$ cat src/rtl/fetch_queue_pkg.sv
// Shared constants and types for the instruction fetch front end.
// The packed entry layout fixes the queue widths to INSTRUCTION_LEN/ADDRESS_LEN.
`timescale 1ns/1ps
package fetch_queue_pkg;

  localparam int INSTRUCTION_LEN = 19;
  localparam int ADDRESS_LEN     = 12;

  typedef enum logic [1:0] {
    IDLE = 2'd0,
    REQ  = 2'd1,
    KILL = 2'd2
  } fetch_state_t;

  typedef struct packed {
    logic [INSTRUCTION_LEN-1:0] instr;
    logic [ADDRESS_LEN-1:0]     pc_plus1;
  } fetch_entry_t;

endpackage

$ cat src/rtl/fetch_queue_fifo.sv
// Prefetch FIFO of fetch entries; flush wins over push and pop.
// head reads as zero while empty so decode never sees stale words.
`timescale 1ns/1ps
module fetch_fifo
  import fetch_queue_pkg::*;
#(
  parameter int DEPTH = 4
) (
  input  logic                         clk,
  input  logic                         rst,
  input  logic                         flush,
  input  logic                         push,
  input  logic                         pop,
  input  fetch_entry_t                 push_data,
  output logic                         full,
  output logic                         empty,
  output logic [$clog2(DEPTH+1)-1:0]   count,
  output fetch_entry_t                 head
);

  localparam int PTR_W = $clog2(DEPTH);
  localparam int CNT_W = $clog2(DEPTH+1);

  fetch_entry_t mem [DEPTH];
  logic [PTR_W-1:0] wr_ptr_reg;
  logic [PTR_W-1:0] rd_ptr_reg;
  logic [CNT_W-1:0] count_reg;
  logic             do_push;
  logic             do_pop;

  assign full    = (count_reg == CNT_W'(DEPTH));
  assign empty   = (count_reg == '0);
  assign count   = count_reg;
  assign do_push = push && !full;
  assign do_pop  = pop && !empty;
  assign head    = empty ? '0 : mem[rd_ptr_reg];

  always_ff @(posedge clk) begin
    if (do_push && !flush) begin
      mem[wr_ptr_reg] <= push_data;
    end
  end

  // Pointers wrap naturally because DEPTH is a power of two.
  always_ff @(posedge clk or posedge rst) begin
    if (rst) begin
      wr_ptr_reg <= '0;
      rd_ptr_reg <= '0;
      count_reg  <= '0;
    end else if (flush) begin
      wr_ptr_reg <= '0;
      rd_ptr_reg <= '0;
      count_reg  <= '0;
    end else begin
      if (do_push) wr_ptr_reg <= wr_ptr_reg + PTR_W'(1);
      if (do_pop)  rd_ptr_reg <= rd_ptr_reg + PTR_W'(1);
      count_reg <= count_reg + CNT_W'(do_push) - CNT_W'(do_pop);
    end
  end

endmodule

$ cat src/rtl/fetch_queue.sv
// Fetch front end: owns the fetch PC, talks req/ack to instruction memory and
// buffers fetched words for decode. Optional counters under FETCH_QUEUE_STATS_EN.
`timescale 1ns/1ps
module fetch_queue
  import fetch_queue_pkg::*;
#(
  parameter int DEPTH   = 4,
  parameter int ADDR_W  = ADDRESS_LEN,
  parameter int INSTR_W = INSTRUCTION_LEN
) (
  input  logic               clk,
  input  logic               rst,
  input  logic               redirect_valid,
  input  logic [ADDR_W-1:0]  redirect_pc,
  output logic               imem_req,
  output logic [ADDR_W-1:0]  imem_addr,
  input  logic               imem_ack,
  input  logic [INSTR_W-1:0] imem_data,
  output logic               instr_valid,
  output logic [INSTR_W-1:0] instr,
  output logic [ADDR_W-1:0]  instr_pc_plus1,
  input  logic               instr_ready
`ifdef FETCH_QUEUE_STATS_EN
  ,
  output logic [15:0]        stat_starve,
  output logic [15:0]        stat_redirects
`endif
);

  localparam int CNT_W = $clog2(DEPTH+1);

  fetch_state_t      state_reg;
  fetch_state_t      state_next;
  logic [ADDR_W-1:0] fetch_pc_reg;
  logic [ADDR_W-1:0] fetch_pc_next;
  logic [ADDR_W-1:0] kill_addr_reg;
  logic [ADDR_W-1:0] pc_inc;
  logic              push;
  logic              pop;
  logic              full;
  logic              empty;
  logic [CNT_W-1:0]  count;
  logic [CNT_W-1:0]  count_next;
  logic              slot_ok;
  fetch_entry_t      push_data;
  fetch_entry_t      head;

  assign pc_inc      = fetch_pc_reg + ADDR_W'(1);
  assign instr_valid = !empty && !redirect_valid;
  assign pop         = instr_valid && instr_ready;
  assign push        = (state_reg == REQ) && imem_ack && !redirect_valid;
  assign count_next  = count + CNT_W'(push) - CNT_W'(pop);
  // Without a push the count can only fall, so a free slot means "not full, or popping".
  assign slot_ok     = push ? (count_next < CNT_W'(DEPTH)) : (!full || pop);

  assign push_data.instr    = imem_data;
  assign push_data.pc_plus1 = pc_inc;
  assign instr              = head.instr;
  assign instr_pc_plus1     = head.pc_plus1;

  fetch_fifo #(.DEPTH(DEPTH)) u_fifo (
    .clk       (clk),
    .rst       (rst),
    .flush     (redirect_valid),
    .push      (push),
    .pop       (pop),
    .push_data (push_data),
    .full      (full),
    .empty     (empty),
    .count     (count),
    .head      (head)
  );

  always_ff @(posedge clk or posedge rst) begin
    if (rst) state_reg <= IDLE;
    else     state_reg <= state_next;
  end

  // A KILL completes on its ack even if a new redirect lands the same cycle;
  // fetch_pc already holds the latest target so REQ resumes there.
  always_comb begin
    state_next = state_reg;
    case (state_reg)
      IDLE: if (redirect_valid || slot_ok) state_next = REQ;
      REQ: begin
        if (redirect_valid)  state_next = imem_ack ? REQ : KILL;
        else if (imem_ack)   state_next = slot_ok ? REQ : IDLE;
      end
      KILL: if (imem_ack) state_next = REQ;
      default: state_next = IDLE;
    endcase
  end

  always_comb begin
    imem_req  = (state_reg != IDLE);
    imem_addr = (state_reg == KILL) ? kill_addr_reg : fetch_pc_reg;
  end

  always_comb begin
    fetch_pc_next = fetch_pc_reg;
    if (redirect_valid) fetch_pc_next = redirect_pc;
    else if (push)      fetch_pc_next = pc_inc;
  end

  always_ff @(posedge clk or posedge rst) begin
    if (rst) begin
      fetch_pc_reg  <= '0;
      kill_addr_reg <= '0;
    end else begin
      fetch_pc_reg <= fetch_pc_next;
      if (state_reg == REQ && redirect_valid && !imem_ack) kill_addr_reg <= fetch_pc_reg;
    end
  end

`ifdef FETCH_QUEUE_STATS_EN
  logic [15:0] starve_reg;
  logic [15:0] redirects_reg;

  always_ff @(posedge clk or posedge rst) begin
    if (rst) begin
      starve_reg    <= '0;
      redirects_reg <= '0;
    end else begin
      if (instr_ready && !instr_valid && starve_reg != 16'hFFFF)
        starve_reg <= starve_reg + 16'd1;
      if (redirect_valid && redirects_reg != 16'hFFFF)
        redirects_reg <= redirects_reg + 16'd1;
    end
  end

  assign stat_starve    = starve_reg;
  assign stat_redirects = redirects_reg;
`endif

endmodule

$ cat config.mk
export PLATFORM = ihp-sg13g2
export DESIGN_NAME = fetch_queue
export DESIGN_NICKNAME = d
export VERILOG_FILES = /design/src/rtl/fetch_queue_pkg.sv /design/src/rtl/fetch_queue_fifo.sv /design/src/rtl/fetch_queue.sv
export SDC_FILE = /design/constraint.sdc
export NUM_CORES = 1
export LEC_CHECK = 0
export ABC_CLOCK_PERIOD_IN_PS = 3500
export CAP_MARGIN = 20
export CORE_MARGIN = 25
export CORE_UTILIZATION = 65
export CTS_BUF_LIST = sg13g2_buf_8
export CTS_CLUSTER_SIZE = 6
export DETAILED_ROUTE_END_ITERATION = 10
export DONT_BUFFER_PORTS = 1
export MAX_ROUTING_LAYER = Metal4
export PLACE_DENSITY = 0.86
export RECOVER_POWER = 25
export SLEW_MARGIN = 0
export SYNTH_ARGS = -nofsm -noshare
export SYNTH_HDL_FRONTEND = slang
export SYNTH_SLANG_ARGS = --single-unit
export TNS_END_PERCENT = 100
$ cat constraint.sdc
create_clock -name clk -period 3.5 [get_ports clk]
set_input_delay 1.05 -clock clk [delete_from_list [all_inputs] [get_ports clk]]
set_output_delay 1.05 -clock clk [all_outputs]
set_load 0.01 [all_outputs]
Word-level counts from Yosys, hierarchy flattened

Memory sizes are Yosys's and may differ from the RTL's.
Cells that the tools add are included.

Register bits: 33
Latch bits: 0
Bits in writable memories: 124
ROM bits: 0
Input bits: 36
Output and inout port bits: 45
Word-level logic and storage cells: 62
Memories: 1

Add/sub/neg operators: 7
Multipliers: 0
Div/mod/pow operators: 0
Order comparisons: 1
Equality and inequality tests: 6
Shifts and indexed selects: 0
Mux-type cells: 19
Bitwise operators: 0
Reduce and logical (&&, ||, !) cells: 22

Memory list:

| memory     | words | width | read ports | clocked after Yosys merged registers in | wr ports | RTL line               | RTL |
|---|---|---|---|---|---|---|---|
| u_fifo.mem | 4     | 31    | 1          | 0                                       | 1        | fetch_queue_fifo.sv:24 | `fetch_entry_t mem [DEPTH];` |

Operators by type and width:

| operator                                                         | number |
|---|---|
| 12-bit two-way mux                                               | 3 |
| 31-bit two-way mux                                               | 1 |
| 2-bit two-way mux                                                | 9 |
| 12-bit by 1-bit adder with 12-bit output (second input constant) | 1 |
| 1-bit logical AND                                                | 9 |
| 2-bit nonzero test                                               | 4 |
| 3-bit by 1-bit adder with 3-bit output                           | 2 |
| 2-bit one-hot mux with 3 select lines                            | 1 |
| 3-bit by 1-bit subtractor with 3-bit output                      | 2 |
| 2-bit by 1-bit adder with 2-bit output (second input constant)   | 2 |
| 1-bit zero test                                                  | 4 |
| 1-bit two-way mux                                                | 4 |
| 2-bit inequality test (second input constant)                    | 2 |
| 3-bit == test (second input constant)                            | 1 |
| 3-bit zero test                                                  | 1 |
| 3-bit less-than comparator (second input constant)               | 1 |
| 3-bit two-way mux                                                | 1 |
| 3-bit inequality test (second input constant)                    | 1 |
| 3-bit AND reduction                                              | 1 |
| 2-bit by 1-bit == test with 1-bit output (second input constant) | 1 |
| 2-bit == test (second input constant)                            | 1 |
| 2-bit zero test                                                  | 1 |
| 1-bit logical OR                                                 | 2 |

Logic depth before layout (Yosys ltp)

Gate-level depths: netlist (run 1).

Depth after elaboration: 11
Gate-level depth with buffers: 9
Mapped depth without buffers: 5

Hierarchy

A second synthesis (run 1) with hierarchy kept.

Cell total of the unflattened synthesis: 555
Area total of the unflattened synthesis: 14,135.9 sq um

By module, submodules not included:

| module      | instances | cells each | area an instance (sq um) |
|---|---|---|---|
| fetch_fifo  | 1         | 393        | 11,280.0 |
| fetch_queue | 1         | 162        | 2,855.8 |

Least setup slack after synthesis (run 1)

No wires, ideal clock.

Path type: input port to output port
Start: in redirect_valid
End: out instr_valid
Arrival: 1.444 ns
Data required time: 2.450 ns
Path slack: 1.006 ns
Cell stages on the path: 3
Buffers on the path: 2
Cell sequence: buf_1 > buf_1 > nor2_1

Longest elaborated chain between the ends: 2

RTL lines:

| element           | RTL line          | RTL |
|---|---|---|
| from (decl)       | fetch_queue.sv:13 | `input logic redirect_valid,` |
| 1-bit zero test   | fetch_queue.sv:49 | `assign instr_valid = !empty && !redirect_valid;` |
| 1-bit logical AND | fetch_queue.sv:49 |  |
| to (decl)         | fetch_queue.sv:19 | `output logic instr_valid,` |

No other way between the ends.

Final worst setup path (run 1)

Start: reg u_fifo.rd_ptr_reg[0]
End: out instr_pc_plus1[9]

Longest elaborated chain between the ends: 2

RTL lines:

| element                | RTL line               | RTL |
|---|---|---|
| from (decl)            | fetch_queue_fifo.sv:26 | `logic [PTR_W-1:0] rd_ptr_reg;` |
| from (signal assigned) | fetch_queue_fifo.sv:56 | `if (do_pop) rd_ptr_reg <= rd_ptr_reg + PTR_W'(1);` |
| memory read 4 x 31 bit | -                      |  |
| 31-bit two-way mux     | fetch_queue_fifo.sv:36 | `assign head = empty ? '0 : mem[rd_ptr_reg];` |
| to (decl)              | fetch_queue.sv:21      | `output logic [ADDR_W-1:0] instr_pc_plus1,` |

No other way between the ends.

==> results.ini, run 1 <==
[run_status]
status=finished, violations left
violations=max-fanout violations

[sta]
slew-limit-headroom=0.718
whs_ns=0.287
fin_crit_sh=0.737
clock.fmax_ghz=0.388
drv_fanout=1
fin_tns_setup_ns=0
clock_skew_ns=0.00551
rsz0062_at_grt=no
fin_crit_ns=2.58
finalSetupViolCount=0
hold_violations=0
drv_slew=0
worst_pin_slew_ns=0.706

[floorplan]
start_util=0.676
die_area_mm2=0.0379
taps=0
fp.dieW_um=195
rows=37
die_h_um=195
io_pins=81
core_area_mm2=0.0201

[pwr]
p_per_area_mw_per_mm2=334
power.total_uw=5190
swShare=0.173
power.leakage_uw=0.403
seq_power_share=0.593
max-vdd-ir-drop_mv=5.53
p_int_uw=4290
p_sw_uw=897
combinationalPowerShare=0.105
clockPowerShare=0.302

[clock_network]
numCtsBuffers=49
cts_tree=built
insertion_delay_ns=0.30
ctsHoldBuffers=0
clock-sinks=157
htreeDepth=5
postCtsSetupBuffers=0
clk_pin_slew_ns=0.03
root_buffer=buf_8
cts_resized=0
clockBufferDepth=3

[cells_and_area]
n_antenna_cell=0
fin_cells=778
syn_to_final_growth_pct=14.1
num-nets-final=813
fin_area_mm2=0.0155
largest_reg_flops=124
drive_gt1_frac=0.0681

[global_routing]
grt_pass1_vias=5250
antenna_found_initial=0
grt_overflow=0
use_metal3=0.126
grt_pass1_wl_mm=38.7
grt_max_degree=32
use_metal2=0.235
grt_usage=0.121
gr-usage-metal4=0
busiest_layer=Metal2

[routing]
dr.pass1.iters=5
routed_wl_mm=24.8
drc_errors=0
drt-vias-per-instance=6.39
drt-initial-drc-count=333
via_count=4974
antenna_left=0
wl_per_cell_um=31.9

[place]
dp_hpwl_mm=18.5
gp_congestion=0.625
placed_area_mm2=0.0144
dpl.cell_count=726
port_buffers=0

[worst_setup_path]
reg2reg_depth=6
required_ns=2.45
r2r-end=u_fifo.mem[0][2]$_DFFE_PP_
reg2reg_from=state_reg[1]$_DFFE_PP0P_
cp-end-kind=output port
crit_arrival_ns=1.53
r2r_slack_ns=1.51
start_kind=flop
crit_fanout=6
critical_path_class=flop to output port

[synth]
synth.yosys.warnings=1
synth_area_leaders=dfrbpq_1, mux2_1, mux4_1
netlist-cell-type-count=29
yosys.area.top_type_share=0.565
postSynthCellCount=599
synth-seq-area-share=0.565
yosys.area.top_type=dfrbpq_1
avgSynthCellArea_um2=22.7
ys_ff_latch=157
netlist_area_mm2=0.0136

[worst_hold_path]
hp-class=flop to flop
min_from=u_fifo.mem[1][11]$_DFFE_PP_
whs_endpoint=u_fifo.mem[1][11]$_DFFE_PP_
holdPathStages=2

[job]
maxCapViolations=0

==> metrics by stage <==
stage          utilization  setup slack (ns)
2_1_floorplan            -              1.01
3_3_place_gp         0.714             0.929
6_report             0.771             0.921
3_5_place_dp         0.714             0.872
5_1_grt              0.771             0.813
4_1_cts              0.772             0.900
==> how the worst max path moves through the flow <==
stage	start	to	slack, ns	cells past startpoint
after global placement	imem_ack	u_fifo.mem[0][2]$_DFFE_PP_	0.93	7
after floorplan	redirect_valid	instr_valid	1.01	3
after global routing	u_fifo.rd_ptr_reg[0]$_DFFE_PP0P_	instr_pc_plus1[9]	0.81	4
final	u_fifo.rd_ptr_reg[0]$_DFFE_PP0P_	instr_pc_plus1[9]	0.92	4
after detailed placement	imem_ack	u_fifo.mem[0][2]$_DFFE_PP_	0.87	6
after CTS	u_fifo.rd_ptr_reg[0]$_DFFE_PP0P_	instr_pc_plus1[9]	0.90	4
==> worst max-delay path, stage by stage, from the launching register on <==
cell and delay [ns]:
dfrbpq_1 0.19, buf_1 0.25, buf_1 0.33, mux4_1 0.24, nor2b_1 0.22
==> power by group through the flow <==
stage / Sequential (uW) / Clock [uW] / Combinational [uW]
after CTS: 3080 / 1580 / 542
after floorplan: 3030 / 0 / 477
after detailed placement: 3090 / 0 / 536
after global routing: 3100 / 1650 / 594
after global placement: 3080 / 0 / 514
final: 3080 / 1570 / 542
==> placed cells by master, fill, tap and decap left out <==
cell / instances
inv_1: 13
nor4_2: 1
nand4_1: 7
a21oi_1: 9
mux4_1: 31
o21ai_1: 63
nand2b_1: 3
a221oi_1: 2
dfrbpq_1: 157
nor2_1: 10
xor2_1: 8
buf_1: 54
mux2_1: 101
tiehi: 124
and4_1: 2
buf_4: 1
nand3_1: 6
nor2b_1: 35
buf_8: 49
nor3_1: 5
xnor2_1: 11
nor4_1: 3
buf_2: 1
nand2_1: 70
or2_1: 1
or3_2: 1
nand3b_1: 4
a22oi_1: 6
==> area by class of cell <==
cell class                 instances  area, um2
sequential                       157       7690
clock buffer                      49       1160
clock inverter                     3       16.3
tie                              124        900
fill                             743       4610
timing repair buffer              56        415
multi-input combinational        379       5300
inverter                          10       54.4
==> routing by layer <==
metal	vias up	wire (um)
Metal3	130	10300
Metal5	-	0
Metal2	2342	13800
Metal4	0	729
Metal1	2502	-
==> synthesized netlist by cell type <==
master,number
a21oi_1,9
a221oi_1,2
a22oi_1,6
and4_1,2
buf_1,23
buf_2,13
buf_4,13
buf_8,3
dfrbpq_1,157
inv_1,10
mux2_1,101
mux4_1,31
nand2_1,70
nand2b_1,3
nand3_1,6
nand3b_1,4
nand4_1,7
nor2_1,9
nor2_2,1
nor2b_1,35
nor3_1,5
nor4_1,2
nor4_2,2
o21ai_1,63
or2_1,1
or3_2,1
tiehi,1
xnor2_1,11
xor2_1,8
==> cells by family (layout without fill, tap and decap cells) <==
group                     Yosys count  in the layout  share of synthesized area
DFF                               157            157                      0.565
buffers and inverters              62            118                     0.0440
and+or+nand+nor                   148            148                     0.0936
muxes                             132            132                      0.221
other                               1            124                   0.000533
AOI/OAI and AO/OA                  80             80                     0.0549
xor gates and xnor gates           19             19                     0.0203
No activity file was read; power rests on OpenSTA's default activity.
==> run 2: changes to the inputs <==
--- a/config.mk
+++ b/config.mk
@@ -5,16 +5,16 @@
 export SDC_FILE = /design/constraint.sdc
 export NUM_CORES = 1
 export LEC_CHECK = 0
-export ABC_CLOCK_PERIOD_IN_PS = 3500
+export ABC_CLOCK_PERIOD_IN_PS = 2600
 export CAP_MARGIN = 20
 export CORE_MARGIN = 25
-export CORE_UTILIZATION = 65
+export CORE_UTILIZATION = 63
 export CTS_BUF_LIST = sg13g2_buf_8
 export CTS_CLUSTER_SIZE = 6
 export DETAILED_ROUTE_END_ITERATION = 10
 export DONT_BUFFER_PORTS = 1
 export MAX_ROUTING_LAYER = Metal4
-export PLACE_DENSITY = 0.86
+export PLACE_DENSITY = 0.84
 export RECOVER_POWER = 25
 export SLEW_MARGIN = 0
 export SYNTH_ARGS = -nofsm -noshare
==> constraint.sdc (replaced) <==
create_clock -name clk -period 2.6 [get_ports clk]
set_input_delay 0.78 -clock clk [delete_from_list [all_inputs] [get_ports clk]]
set_output_delay 0.78 -clock clk [all_outputs]
set_load 0.01 [all_outputs]
==> run 2 against run 1 <==
Against the previous run:
- final cell count fell by 0.13%
- largest cell class unchanged
- sequential power rose by 34%
- clock power rose by 35%
- flip-flop and latch count did not move
- the flow still finishes with violations (max-fanout violations)
- via count fell by 1.1%
- routed wire length fell by 1.3%
- non-clock buffer count fell by 1
==> results.ini, run 2 (synthesized netlist as in run 1, its figures left out) <==
[place]
dpl.cell_count=725
port_buffers=0
gp_congestion=0.648
dp_hpwl_mm=18.2

[routing]
routed_wl_mm=24.5
drt-vias-per-instance=6.33
wl_metal4_um=593
dr.pass1.iters=4
drc_errors=0
wl_per_cell_um=31.5
drt-initial-drc-count=282
wl_metal3_mm=9.99
via_count=4921
metal2_length_mm=13.9
antenna_left=0

[sta]
slew-limit-headroom=0.697
drv_slew=0
finalSetupViolCount=0
fin_crit_sh=0.885
hold_violations=0
clock_skew_ns=0.00902
worst_pin_slew_ns=0.760
clock.fmax_ghz=0.435
rsz0062_at_grt=no
drv_fanout=1
fin_tns_setup_ns=0
fin_crit_ns=2.30

[cells_and_area]
layout_commonest_cell=dfrbpq_1
syn_to_final_growth_pct=14.0
fin_cells=777
fillers=813
drive_gt1_frac=0.0682
largest_reg_flops=124
num-nets-final=812
n_antenna_cell=0
layout_common_cells=dfrbpq_1, tiehi, mux2_1

[clock_network]
root_buffer=buf_8
cts_tree=built
numCtsBuffers=49
htreeDepth=5
postCtsSetupBuffers=0
ctsHoldBuffers=0
cts_resized=0
insertion_delay_ns=0.31
clock-sinks=157
clk_pin_slew_ns=0.03
clockBufferDepth=3

[global_routing]
grt_max_degree=32
grt_pass1_wl_mm=38.0
grt_pass1_vias=5156
grt_usage=0.119
antenna_found_initial=0
grt_overflow=0

[run_status]
status=finished, violations left
violations=max-fanout violations

[job]
maxCapViolations=0

[worst_setup_path]
crit_arrival_ns=1.52
crit_end=instr[8]
crit_path_start=u_fifo.count[0]$_DFF_PP0_
reg2reg_depth=4
critical_path_class=flop to output port
crit_fanout=8
reg2reg_from=fetch_pc_reg[2]$_DFFE_PP0P_
required_ns=1.82
r2r_slack_ns=0.89
r2r-end=u_fifo.mem[2][9]$_DFFE_PP_
start_kind=flop
cp-end-kind=output port

[pwr]
p_per_area_mw_per_mm2=451
power.leakage_uw=0.459
max-vdd-ir-drop_mv=4.17
power.total_uw=7000

[floorplan]
start_util=0.647
core_area_mm2=0.0210
io_pins=81
taps=0
fp.dieW_um=197
die_area_mm2=0.0388
rows=38
die_h_um=197

[worst_hold_path]
hp-class=flop to flop

[run 2: cell types whose count changed in the layout (fill, tap and decap cells not counted), sizes merged]
cell and change:
buf -1
[run 2: how the worst min path moves through the flow]
| stage | to | from | slack, ns | cells past startpoint |
|---|---|---|---|---|
| floorplan | u_fifo.mem[1][0]$_DFFE_PP_ | u_fifo.mem[1][0]$_DFFE_PP_ | 0.26 | 2 |
| global placement | u_fifo.mem[2][1]$_DFFE_PP_ | u_fifo.mem[2][1]$_DFFE_PP_ | 0.27 | 2 |
| detailed placement | u_fifo.mem[1][0]$_DFFE_PP_ | u_fifo.mem[1][0]$_DFFE_PP_ | 0.28 | 2 |
| CTS | u_fifo.mem[1][0]$_DFFE_PP_ | u_fifo.mem[1][0]$_DFFE_PP_ | 0.28 | 2 |
| global route | u_fifo.mem[0][11]$_DFFE_PP_ | u_fifo.mem[0][11]$_DFFE_PP_ | 0.29 | 2 |
| finish | u_fifo.mem[1][0]$_DFFE_PP_ | u_fifo.mem[1][0]$_DFFE_PP_ | 0.28 | 2 |
[run 2: final cells by class]
| type | count | area, um2 | share of cell area |
|---|---|---|---|
| tie | 124 | 900 | 0.0580 |
| sequential | 157 | 7690 | 0.496 |
| inverter | 10 | 54.4 | 0.00351 |
| multi-input combinational | 379 | 5290 | 0.341 |
| clock buffer | 49 | 1160 | 0.0745 |
| timing repair buffer | 55 | 405 | 0.0261 |
| clock inverter | 3 | 16.3 | 0.00105 |
[run 2: layer usage]
metal	part of all wire	GRT usage
Metal2	0.57	0.230
Metal3	0.41	0.124
Metal4	0.024	0
Metal5	0	-
[run 2: metrics by stage]
stage          utilization  hold WS, ns  cell area [um2]  setup WS [ns]
2_1_floorplan            -        0.262            14500          0.646
3_3_place_gp         0.683        0.271            14400          0.604
3_5_place_dp         0.683        0.276            14400          0.524
4_1_cts              0.739        0.283            15500          0.296
5_1_grt              0.737        0.294            15500          0.127
6_report             0.737        0.284            15500          0.299
[run 2: power by group]
part	total, uW	switching, uW	internal [uW]
registers	4140	193	3950
clock network	2120	741	1380
logic	732	286	447
[run 2: critical path, cell delays in order (launching register included)]
cell	delay, ns
dfrbpq_1	0.18
nor3_1	0.41
buf_1	0.28
buf_1	0.21
nor2b_1	0.13
